===== src/rtl/sample_pwm.sv =====
// Sample FIFO feeding a PWM generator, one sample per 2^WIDTH-tick period.
// Define SAMPLE_PWM_HOLD_EN to hold the last sample on underflow instead of midscale.
module sample_pwm #(
    parameter int WIDTH    = 8,
    parameter int FIFO_AW  = 4,
    parameter int PRESCALE = 1
) (
    input  logic               clk,
    input  logic               rst,
    input  logic [WIDTH-1:0]   sample_in,
    input  logic               sample_valid,
    input  logic               flag_clr,
    output logic               fifo_full,
    output logic [FIFO_AW:0]   fifo_level,
    output logic               pwm_out,
    output logic               overflow,
    output logic               underflow
);

    localparam int DEPTH = 2 ** FIFO_AW;
    localparam int PW    = (PRESCALE > 1) ? $clog2(PRESCALE) : 1;

    localparam logic [WIDTH-1:0]  MID      = {1'b1, {(WIDTH-1){1'b0}}};
    localparam logic [WIDTH-1:0]  CNT_MAX  = '1;
    localparam logic [PW-1:0]     PRE_MAX  = PW'(PRESCALE - 1);
    localparam logic [FIFO_AW:0]  LVL_FULL = (FIFO_AW+1)'(DEPTH);

    logic [WIDTH-1:0]   mem [DEPTH];
    logic [FIFO_AW-1:0] wr_ptr;
    logic [FIFO_AW-1:0] rd_ptr;
    logic [PW-1:0]      presc;
    logic [WIDTH-1:0]   cnt;
    logic [WIDTH-1:0]   duty;
    logic               armed;

    logic tick;
    logic load;
    logic empty;
    logic wr_en;
    logic pop;

    assign fifo_full = (fifo_level == LVL_FULL);

    // Full/empty come from the registered level, so a pop never frees room for a same-cycle write.
    always_comb begin
        tick  = (presc == PRE_MAX);
        load  = tick && (cnt == CNT_MAX);
        empty = (fifo_level == '0);
        wr_en = sample_valid && !fifo_full;
        pop   = load && !empty;
    end

    always_ff @(posedge clk) begin
        if (wr_en)
            mem[wr_ptr] <= sample_in;
    end

    always_ff @(posedge clk or posedge rst) begin
        if (rst) begin
            presc      <= '0;
            cnt        <= '0;
            duty       <= MID;
            armed      <= 1'b0;
            wr_ptr     <= '0;
            rd_ptr     <= '0;
            fifo_level <= '0;
            pwm_out    <= 1'b0;
            overflow   <= 1'b0;
            underflow  <= 1'b0;
        end else begin
            presc <= tick ? '0 : presc + PW'(1);

            if (tick)
                cnt <= cnt + WIDTH'(1);

            if (wr_en)
                wr_ptr <= wr_ptr + FIFO_AW'(1);
            if (pop)
                rd_ptr <= rd_ptr + FIFO_AW'(1);

            case ({wr_en, pop})
                2'b10:   fifo_level <= fifo_level + (FIFO_AW+1)'(1);
                2'b01:   fifo_level <= fifo_level - (FIFO_AW+1)'(1);
                default: fifo_level <= fifo_level;
            endcase

            if (pop) begin
                duty  <= mem[rd_ptr];
                armed <= 1'b1;
            end else if (load) begin
`ifdef SAMPLE_PWM_HOLD_EN
                duty <= duty;
`else
                duty <= MID;
`endif
            end

            pwm_out <= (cnt < duty);

            overflow  <= (sample_valid && fifo_full) || (overflow && !flag_clr);
            underflow <= (load && empty && armed)    || (underflow && !flag_clr);
        end
    end

endmodule


===== config.mk =====
export PLATFORM = ihp-sg13g2
export DESIGN_NAME = sample_pwm
export DESIGN_NICKNAME = d
export VERILOG_FILES = /design/src/rtl/sample_pwm.sv
export SDC_FILE = /design/constraint.sdc
export NUM_CORES = 1
export LEC_CHECK = 0
export BUFFER_PORTS_ARGS = -buffer_cell sg13g2_buf_2
export CAP_MARGIN = 5
export CELL_PAD_IN_SITES_DETAIL_PLACEMENT = 0
export CELL_PAD_IN_SITES_GLOBAL_PLACEMENT = 1
export CORE_ASPECT_RATIO = 1.4
export CORE_MARGIN = 20
export CORE_UTILIZATION = 53
export DETAILED_ROUTE_END_ITERATION = 16
export GPL_TIMING_DRIVEN = 0
export PLACE_DENSITY_LB_ADDON = 0.1
export SLEW_MARGIN = 20
export SYNTH_ARGS = -nofsm -noshare
export SYNTH_HDL_FRONTEND = slang
export SYNTH_SLANG_ARGS = --single-unit

===== constraint.sdc =====
create_clock -name clk -period 1.35 [get_ports clk]
set_input_delay 0.2025 -clock clk [delete_from_list [all_inputs] [get_ports clk]]
set_output_delay 0.2025 -clock clk [all_outputs]
set_load 0.01 [all_outputs]

==> run metrics, run 1 <==
launching point of the worst reg2reg path rd_ptr[2]; Final #Nets 747; Hold Startpoint flag_clr; CTS Hold Bufs 0; Max Fclk 0.7815 GHz; DR DRC count 0; Post-Syn Instances 516; Static Leakage 666.1 nW; Ant. Diodes 0; initial drt markers 229; required time of the worst setup path 1.15 ns; H-tree level count 5; Post-DP Area 14990 um^2; largest net degree at the start of global routing 17; CP max FO 6; Multi-input gate area 5097 um^2; Initial Util 54.81%; clk buf depth 3; final instance area 16700 um^2; Core ar. 25160 um^2; worst-skew pair later-pin latency 0.37 ns; die area 40700 um^2; Root Buffer buf_8; Max IR drop VDD 6.136 mV; Final setup viols 0; WL final 24.26 mm; vias in the first global route 4791; initial antenna violation count 0; reg-to-reg critical path endpoint duty[2]; status finished with violations; worst hold stages 3; global placer's final weighted congestion 0.4677; r2r setup slk 0.07 ns; pwr dens 1066 nW/um^2; Reg clk slew, reported paths 0.03 ns; Synth-to-Final Area Change 21.09%; post-DP HPWL 17.04 mm; GR Overflow Total 0; fill count 1101; worst hold path endpoint overflow; WP data arrival 1.08 ns; first-pass GRT wire length 36.73 mm; failing checks fanout limit; Rows 49; Final period util 94.78%; WL per Instance 33.04 um; Period minus WS final 1.280 ns; Tap Cells 0; via count 4530; Avg Cell Area, Syn 26.72 um^2; Yosys warnings 1; number of max-cap violations 0; pre-CTS setup slack -0.3949 ns; CTS tree built; Register Area 7891 um^2; Via density 6.172; Crit. End Element output port; Worst slew margin 89.49%; CP Class reg2out; DIE WIDTH 176.3 um; register area share after synthesis 57.20%; Final ANT Viol Nets 0; Tightest Hold Check Type in2reg; final slew viol count 0; Yosys reg bits 161; TNS Setup 0 ns; share of cells above drive strength 1 16.21%; startpoint types flop; total CTS buffers 49; IO buf count 12; Design Power 17.80 mW; max-fanout violation count 1; worst slew pin tran 0.2635 ns; synthesized area 13790 um^2; IO Pins 21; Worst Skew 0.006710 ns; die height 230.9 um; first-pass iteration count of the detailed router 4; Clock Sinks 161; R2R depth 7; post-route worst setup slack 0.07045 ns; Yosys cell types 36; Total Routing Usage GR 8.211%; endpoints failing hold 0
==> cell usage in the layout, fill, tap and decap left out, types with 10 or more instances in the layout <==
cell type  count
inv_1         20
tiehi        128
mux2_1       130
buf_16        16
xnor2_1       16
buf_2         20
a22oi_1       10
buf_8         57
nor2_1        11
nand2_1       10
buf_1         42
mux4_1        40
dfrbpq_1     159
==> how the worst max path moves through the flow <==
| stage | from | endpoint | slack [ns] | cells after the start |
|---|---|---|---|---|
| 3_5_place_dp | rd_ptr[2] | duty[0] | -0.39 | 7 |
| 2_1_floorplan | fifo_level[0] | mem[12][0] | 0.13 | 8 |
| 5_1_grt | rd_ptr[2] | duty[0] | -0.01 | 7 |
| 6_report | fifo_level[2] | fifo_full | 0.07 | 4 |
| 3_3_place_gp | rd_ptr[2] | duty[0] | -0.13 | 6 |
| 4_1_cts | fifo_level[2] | mem[8][4] | 0.0009 | 8 |
==> report_power, final <==
part,switching (mW),internal [mW]
logic,0.991,1.91
clock network,1.58,3.51
registers,0.698,9.11
==> cell families (layout without fill, tap and decap cells) <==
group | count (synthesis) | after routing | synth area share, %
mux | 170 | 170 | 28.16
flops | 161 | 161 | 57.20
buf+inv | 72 | 163 | 6.000
simple gates | 71 | 71 | 4.855
compound gates | 23 | 23 | 1.839
xor+xnor | 18 | 18 | 1.895
other cells | 1 | 128 | 0.05263
==> synth_stat cells (all sizes together) <==
master | count | share of area (%)
mux4 | 40 | 11
nor4 | 4 | 0.39
and3 | 1 | 0.092
nor2 | 13 | 0.71
nand3b | 2 | 0.18
nor2b | 8 | 0.61
xnor2 | 16 | 1.7
nand2b | 5 | 0.33
xor2 | 2 | 0.21
buf | 53 | 5.3
a221oi | 2 | 0.21
and4 | 2 | 0.22
tiehi | 1 | 0.053
inv | 19 | 0.75
nor3 | 10 | 0.76
a21o | 3 | 0.28
and2 | 1 | 0.066
nand3 | 4 | 0.26
dfrbpq | 161 | 57
or2 | 3 | 0.20
nand4 | 3 | 0.24
nand2 | 15 | 0.79
a21oi | 5 | 0.37
a22oi | 10 | 0.79
o21ai | 3 | 0.20
mux2 | 130 | 17
==> metal layers <==
metal	share of wire, %	wire (um)	GRT usage [%]
Metal5	0	0	0
Metal4	3.4	816	0
Metal3	39	9464	11.34
Metal2	58	13970	22.75
==> flip-flops by register name, indices dropped and copies added, names as in the netlist <==
register and flops:
armed 1, cnt 8, duty 8, fifo_level 5
mem 128, overflow 1, pwm_out 1, rd_ptr 4
underflow 1, wr_ptr 4
==> final cells by class <==
class	instances	share of cell area, %
Buffer	51	4.585
Clock buffer	49	9.008
Clock inverter	1	0.03260
Inverter	19	0.6194
Multi-Input combinational cell	282	30.52
Sequential cell	161	47.26
Tie cell	128	5.563
Timing Repair Buffer	43	2.412
==> timing repair <==
item	CTS	global route
endpoints found under the setup margin	14	131
setup buffers	0	8
pin swaps	1	9
gates resized for setup	18	23
==> through the flow <==
step / cells / hold slack [ns] / util [%]
after global routing: 734 / 0.01581 / 66.37
after global placement: 655 / 0.2783 / 58.90
after CTS: 728 / 0.02409 / 65.85
after floorplan: 643 / 0.2709 / -
after detailed placement: 678 / 0.2914 / 59.57
final: 734 / 0.03393 / 66.37
==> critical path, stage by stage (launching register included) <==
cell	delay, ns
dfrbpq_1	0.19
buf_8	0.09
nor4_2	0.20
and2_1	0.15
buf_2	0.09
(Power assumes the default switching activity.)
==> run 2, diff against run 1 <==
--- a/config.mk
+++ b/config.mk
@@ -5,13 +5,14 @@
 export SDC_FILE = /design/constraint.sdc
 export NUM_CORES = 1
 export LEC_CHECK = 0
+export ABC_AREA = 1
 export BUFFER_PORTS_ARGS = -buffer_cell sg13g2_buf_2
 export CAP_MARGIN = 5
 export CELL_PAD_IN_SITES_DETAIL_PLACEMENT = 0
 export CELL_PAD_IN_SITES_GLOBAL_PLACEMENT = 1
 export CORE_ASPECT_RATIO = 1.4
 export CORE_MARGIN = 20
-export CORE_UTILIZATION = 53
+export CORE_UTILIZATION = 49
 export DETAILED_ROUTE_END_ITERATION = 16
 export GPL_TIMING_DRIVEN = 0
 export PLACE_DENSITY_LB_ADDON = 0.1
==> run metrics, run 2 <==
Synth area leader dfrbpq_1 (unchanged); Commonest cells post-synth 185 x nand2_1, 161 x dfrbpq_1, 157 x o21ai_1 (was 161 x dfrbpq_1, 130 x mux2_1, 40 x mux4_1); Largest Register mem (unchanged); Max IR drop VDD 19.13 mV (was 6.136 mV); Simple-Gate Fraction of Synth Area 20.70% (was 4.855%); compound-gate portion of the synthesized area 14.85% (was 1.839%); Rows 51 (was 49); max-fanout violation count 1 (unchanged); Design Power 17.83 mW (was 17.80 mW); worst-skew pair later-pin latency 0.37 ns (about the same); Max Fclk 0.6795 GHz (was 0.7815 GHz); largest family of logic cells by synthesized area simple AND/OR/NAND/NOR gates (was multiplexers); global placer's final weighted congestion 0.4943 (was 0.4677); most common cell after layout, fill and taps aside o21ai_1 (was dfrbpq_1); Worst Skew 0.009983 ns (was 0.006710 ns); most frequent cell after synthesis nand2_1 (was dfrbpq_1); total CTS buffers 49 (unchanged); Via density 6.032 (was 6.172); fin cells 1149 (was 734); Synth-to-Final Area Change 37.80% (was 21.09%); Total Routing Usage GR 10.74% (was 8.211%); Yosys cell types 27 (was 36); Multi-input gate area 5191 um^2 (was 5097 um^2); Avg Cell Area, Syn 16.38 um^2 (was 26.72 um^2); required time of the worst setup path 1.15 ns (about the same); clk buf depth 3 (unchanged); first-pass iteration count of the detailed router 5 (was 4); number of max-cap violations 0 (unchanged); Worst slew margin 80.33% (was 89.49%); mux cell area share after synthesis 0.1341% (was 28.16%); initial drt markers 501 (was 229); length of routed wiring on Metal2 18.53 mm (was 13.97 mm); post-route worst setup slack -0.1217 ns (was 0.07045 ns); Static Leakage 673.3 nW (was 666.1 nW); DIE WIDTH 180.4 um (was 176.3 um); largest net degree at the start of global routing 17 (unchanged); Post-Syn Instances 826 (was 516); Final period util 109.0% (was 94.78%); Period minus WS final 1.472 ns (was 1.280 ns); Yosys reg bits 161 (unchanged); unrepaired setup endpoints after global routing yes; startpoint types flop (unchanged); WL per Instance 29.96 um (was 33.04 um); Synth Flop Type dfrbpq_1 (unchanged); Register Area 7904 um^2 (was 7891 um^2); Reg clk slew, reported paths 0.03 ns (about the same); Largest register FFs 128 (unchanged); failing checks fanout limit, setup timing (was fanout limit); Clock Sinks 161 (unchanged); Placed Cells 1027 (was 678); register area share after synthesis 58.31% (was 57.20%); CP max FO 4 (was 6); WL final 34.42 mm (was 24.26 mm); IO buf count 20 (was 12); post-synthesis xor/xnor area fraction 1.288% (was 1.895%); GR Overflow Total 0 (unchanged); endpoints failing hold 0 (unchanged); first-pass GRT wire length 49.57 mm (was 36.73 mm); initial antenna violation count 0 (unchanged); Final ANT Viol Nets 0 (unchanged); Synth top area share 58.31% (was 57.20%); post-DP HPWL 24.42 mm (was 17.04 mm); H-tree level count 5 (unchanged); Final setup viols 39 (was 0); CTS tree built (unchanged); status finished with violations (unchanged); TNS Setup -1.057 ns (was 0 ns); synth top area cells dfrbpq_1 58%, o21ai_1 11%, nand2_1 9.9%, nand3_1 4.4%, nand2b_1 3.7% (was dfrbpq_1 57%, mux2_1 17%, mux4_1 11%, buf_8 2.4%, xnor2_1 1.7%); Tap Cells 0 (unchanged); WP data arrival 1.27 ns (was 1.08 ns); routed wl Metal4 2.458 mm (was 816 um); commonest cells after routing, fill and taps aside 157 x o21ai_1, 152 x dfrbpq_1, 145 x nand2_1 (was 159 x dfrbpq_1, 130 x mux2_1, 128 x tiehi); Final #Nets 1161 (was 747); DR WL Metal3 13.43 mm (was 9.464 mm); vias in the first global route 6601 (was 4791); Tightest Hold Check Type in2reg (unchanged); Ant. Diodes 0 (unchanged); synthesized area 13530 um^2 (was 13790 um^2); fin util 68.98% (was 66.37%); Core ar. 27020 um^2 (was 25160 um^2); pwr dens 956.8 nW/um^2 (was 1066 nW/um^2); Root Buffer buf_8 (unchanged); Crit. End Element output port (unchanged); Yosys warnings 1 (unchanged); DR DRC count 0 (unchanged); die height 236.6 um (was 230.9 um); IO Pins 21 (unchanged); die area 42680 um^2 (was 40700 um^2); via count 6931 (was 4530); fill count 1275 (was 1101); share of cells above drive strength 1 21.67% (was 16.21%); biggest regs mem (128), cnt (8), duty (8) (unchanged); worst slew pin tran 0.4932 ns (was 0.2635 ns); final slew viol count 0 (unchanged); Initial Util 50.06% (was 54.81%); final hold slack 0.01727 ns (was 0.03393 ns); CP Class reg2out (unchanged)
-- run 2: cell count changes in the layout (fill, tap and decap cells not counted), moves of 38 or more --
cell and delta:
mux2_1 -129, mux4_1 -40, nand2b_1 +50, o21ai_1 +154
nand2_1 +135, nand2_2 +38, nand3_1 +62
-- run 2: final timing paths --
| check | slack (ns) | start | cells after the start | to |
|---|---|---|---|---|
| worst max-delay path | -0.12 | fifo_level[1] | 9 | fifo_full |
| worst min-delay path | 0.02 | sample_valid | 3 | overflow |
| worst max register to register | -0.10 | cnt[1] | 12 | fifo_level[3] |
| worst min register to register | 0.28 | duty[7] | 1 | pwm_out |
| max in group asynchronous | 0.74 | rst | 5 | cnt[6] |
| min in group asynchronous | 0.30 | rst | 4 | rd_ptr[1] |
-- run 2: power by group --
group          switching, mW  internal, mW  total (mW)
Sequential             0.670          9.00        9.67
Clock                   1.62          3.52        5.15
Combinational           1.58          1.44        3.02
-- run 2: kinds of logic (layout without fill, tap and decap cells) --
family	after synthesis	count (layout)
xor+xnor	12	12
buf+inv	96	292
mux	1	1
simple gates	345	345
other cells	1	128
flops	161	161
compound gates	210	210
-- run 2: worst max-delay path, cell delays in order, from the launching register on --
cell	delay, ns
dfrbpq_2	0.19
inv_2	0.05
nand4_1	0.16
nand2b_1	0.13
buf_1	0.08
buf_1	0.07
buf_1	0.06
buf_1	0.07
inv_2	0.04
buf_8	0.07
-- run 2: timing repair --
action	in CTS	in global routing
setup endpoints to repair	148	148
setup buffers	44	29
resized for setup	176	95
hold buffers	1	0
pin swaps	30	29
hold endpoints to repair	2	0
-- run 2: layout make-up --
cell class	count	share of cell area, %
tie cells	128	4.984
clock inverters	1	0.02920
plain buffers	48	3.242
repair buffers	147	11.84
flip-flops and latches	161	42.40
inverters	46	1.548
clock buffers	50	8.109
multi-input cells	568	27.85
-- run 2: per-layer routing --
layer | share of wire (%) | track usage, % | up-vias
Metal3 | 39 | 14.90 | 293
Metal4 | 7.1 | 0.7320 | 0
Metal2 | 54 | 29.36 | 3208
Metal5 | 0 | 0 | -
Metal1 | - | - | 3430
-- run 2: per-stage QoR --
stage               area (um^2)  setup WS [ns]
finish                    18640        -0.1217
global route              18640        -0.2476
CTS                       17770        -0.1460
detailed placement        15030        -0.7285
global placement          14630        -0.5310
floorplan                 14450      -0.008030
==> run 3, diff against run 2 <==
--- a/config.mk
+++ b/config.mk
@@ -9,13 +9,13 @@
 export BUFFER_PORTS_ARGS = -buffer_cell sg13g2_buf_2
 export CAP_MARGIN = 5
 export CELL_PAD_IN_SITES_DETAIL_PLACEMENT = 0
-export CELL_PAD_IN_SITES_GLOBAL_PLACEMENT = 1
+export CELL_PAD_IN_SITES_GLOBAL_PLACEMENT = 2
 export CORE_ASPECT_RATIO = 1.4
 export CORE_MARGIN = 20
-export CORE_UTILIZATION = 49
+export CORE_UTILIZATION = 42
 export DETAILED_ROUTE_END_ITERATION = 16
 export GPL_TIMING_DRIVEN = 0
-export PLACE_DENSITY_LB_ADDON = 0.1
+export PLACE_DENSITY = 0.93
 export SLEW_MARGIN = 20
 export SYNTH_ARGS = -nofsm -noshare
 export SYNTH_HDL_FRONTEND = slang
==> run metrics, run 3 (synthesis results as in run 2) <==
status finished with violations (unchanged); failing checks fanout limit, setup timing (unchanged); Total Routing Usage GR 9.414% (was 10.74%); required time of the worst setup path 1.60 ns (was 1.15 ns); initial antenna violation count 0 (unchanged); Worst Skew 0.009355 ns (was 0.009983 ns); IO buf count 20 (unchanged); worst hold path endpoint mem[6][4] (was overflow); die area 48370 um^2 (was 42680 um^2); CP max FO 7 (was 4); WP data arrival 1.72 ns (was 1.27 ns); startpoint types flop (unchanged); Period minus WS final 1.465 ns (was 1.472 ns); DR DRC count 0 (unchanged); WL final 34.12 mm (was 34.42 mm); Core ar. 31430 um^2 (was 27020 um^2); unrepaired setup endpoints after global routing yes (unchanged); fin cells 1168 (was 1149); r2r setup slk -0.12 ns (was -0.10 ns); WL per Instance 29.21 um (was 29.96 um); Reg clk slew, reported paths 0.03 ns (about the same); net switching power 3.916 mW (was 3.872 mW); max-fanout violation count 1 (unchanged); pwr dens 945.7 nW/um^2 (was 956.8 nW/um^2); worst slew pin tran 0.4258 ns (was 0.4932 ns); share of cells above drive strength 1 21.06% (was 21.67%); Largest Register mem (unchanged); Net Sw Frac 21.70% (was 21.71%); CP Class reg2reg (was reg2out); Via density 5.905 (was 6.032); Gate power share 18.0% (was 16.9%); DR WL Metal3 13.22 mm (was 13.43 mm); reg-to-reg critical path endpoint fifo_level[4] (was fifo_level[3]); initial drt markers 486 (was 501); IO Pins 21 (unchanged); Initial Util 43.03% (was 50.06%); worst-skew pair later-pin latency 0.37 ns (about the same); Max Fclk 0.6824 GHz (was 0.6795 GHz); Int Pwr 14.13 mW (was 13.96 mW); final slew viol count 0 (unchanged); Tightest Hold Check Type in2reg (unchanged); Final setup viols 101 (was 39); number of max-cap violations 0 (unchanged); H-tree level count 5 (unchanged); Max IR drop VDD 16.04 mV (was 19.13 mV); most common cell after layout, fill and taps aside o21ai_1 (unchanged); Final ANT Viol Nets 0 (unchanged); CTS tree built (unchanged); biggest regs mem (128), cnt (8), duty (8) (unchanged); DIE WIDTH 191.7 um (was 180.4 um); R2R depth 11 (was 12); endpoints failing hold 0 (unchanged); post-route worst setup slack -0.1154 ns (was -0.1217 ns); largest net degree at the start of global routing 17 (unchanged); global placer's final weighted congestion 0.4734 (was 0.4943); Post-DP Area 15020 um^2 (was 15030 um^2); Clk pwr share 28.6% (was 28.9%); routed wl Metal4 2.661 mm (was 2.458 mm); Ant. Diodes 0 (unchanged); launching point of the worst reg2reg path cnt[3] (was cnt[1]); Seq pwr share 53.4% (was 54.2%); commonest cells after routing, fill and taps aside 157 x o21ai_1, 154 x dfrbpq_1, 153 x nand2_1 (was 157 x o21ai_1, 152 x dfrbpq_1, 145 x nand2_1); length of routed wiring on Metal2 18.23 mm (was 18.53 mm); post-DP HPWL 24.02 mm (was 24.42 mm); Hold Startpoint sample_in[4] (was sample_valid); Tap Cells 0 (unchanged); clk buf depth 3 (unchanged); worst hold stages 3 (unchanged); die height 252.3 um (was 236.6 um); Crit. End Element flop (was output port); Placed Cells 1026 (was 1027); first-pass iteration count of the detailed router 5 (unchanged); via count 6897 (was 6931); total CTS buffers 49 (unchanged); vias in the first global route 6843 (was 6601); final instance area 19090 um^2 (was 18640 um^2); GR Overflow Total 0 (unchanged); Static Leakage 920.0 nW (was 673.3 nW); Design Power 18.05 mW (was 17.83 mW); Largest register FFs 128 (unchanged); Final #Nets 1180 (was 1161); Rows 55 (was 51); Root Buffer buf_8 (unchanged); Clock Sinks 161 (unchanged); Synth-to-Final Area Change 41.11% (was 37.80%); TNS Setup -3.848 ns (was -1.057 ns); Final period util 108.5% (was 109.0%); Worst slew margin 83.02% (was 80.33%); first-pass GRT wire length 49.77 mm (was 49.57 mm)
==> run 3: cell count changes in the layout (fill, tap and decap cells not counted), moves of 3 or more <==
cell     previous run  this run
nand2_1           145       153
nand2_2            43        35
buf_4              14        18
buf_1              73        83
buf_16             28        35
buf_8              78        81
buf_2              51        45
==> run 3: power groups by stage <==
stage	Combinational, mW	Clock [mW]	Sequential (mW)
2_1_floorplan	1.71	0	9.47
3_3_place_gp	2.28	0	9.61
3_5_place_dp	2.39	0	9.64
4_1_cts	2.77	5.18	9.61
5_1_grt	3.61	5.39	9.76
6_report	3.24	5.17	9.64
==> run 3: timing repair <==
item,in CTS,in global routing
pin swaps,36,14
endpoints found under the hold margin,2,0
setup buffers,73,21
endpoints found under the setup margin,146,149
hold buffers,2,0
resized for setup,160,119
==> run 3: layer usage <==
metal / part of all wire (%) / up-vias / track usage (%)
Metal5: 0.023 / - / 0
Metal4: 7.8 / 2 / 1.339
Metal3: 39 / 256 / 13.11
Metal2: 53 / 3173 / 24.52
Metal1: - / 3466 / -
==> run 3: layout make-up <==
cell class / instances / area, um^2
fill: 1630 / 12350
sequential: 161 / 7900
multi-input combinational: 568 / 5164
timing repair buffer: 165 / 2589
clock buffer: 50 / 1511
tie: 128 / 929.0
buffer: 49 / 702.2
inverter: 46 / 286.7
clock inverter: 1 / 5.443
==> run 3: stage by stage <==
step	hold WS, ns	worst slack (ns)	util [%]
2_1_floorplan	0.2510	-0.008030	-
3_3_place_gp	0.2605	-0.5583	46.55
3_5_place_dp	0.2634	-0.7785	47.77
4_1_cts	0.1261	-0.1539	56.94
5_1_grt	0.1540	-0.2778	60.72
6_report	0.1447	-0.1154	60.72
==> run 3: worst max path at each step <==
| stage | startpoint | endpoint | slack [ns] | depth (start not counted) |
|---|---|---|---|---|
| floorplan | cnt[2] | fifo_level[4] | -0.008 | 11 |
| global placement | fifo_level[3] | mem[15][6] | -0.56 | 9 |
| detailed placement | fifo_level[3] | mem[15][6] | -0.78 | 11 |
| CTS | cnt[0] | fifo_level[4] | -0.15 | 11 |
| global route | cnt[3] | fifo_level[4] | -0.28 | 11 |
| finish | cnt[3] | fifo_level[4] | -0.12 | 11 |
==> run 3: worst max-delay path: stages (launching register included) <==
cell	delay [ns]
dfrbpq_1	0.19
inv_2	0.05
nor3_2	0.11
nand3_1	0.14
nor3_2	0.17
nand3_1	0.13
buf_4	0.11
nand2_2	0.04
a21oi_2	0.09
o21ai_1	0.14
nand2_1	0.08
xnor2_1	0.09
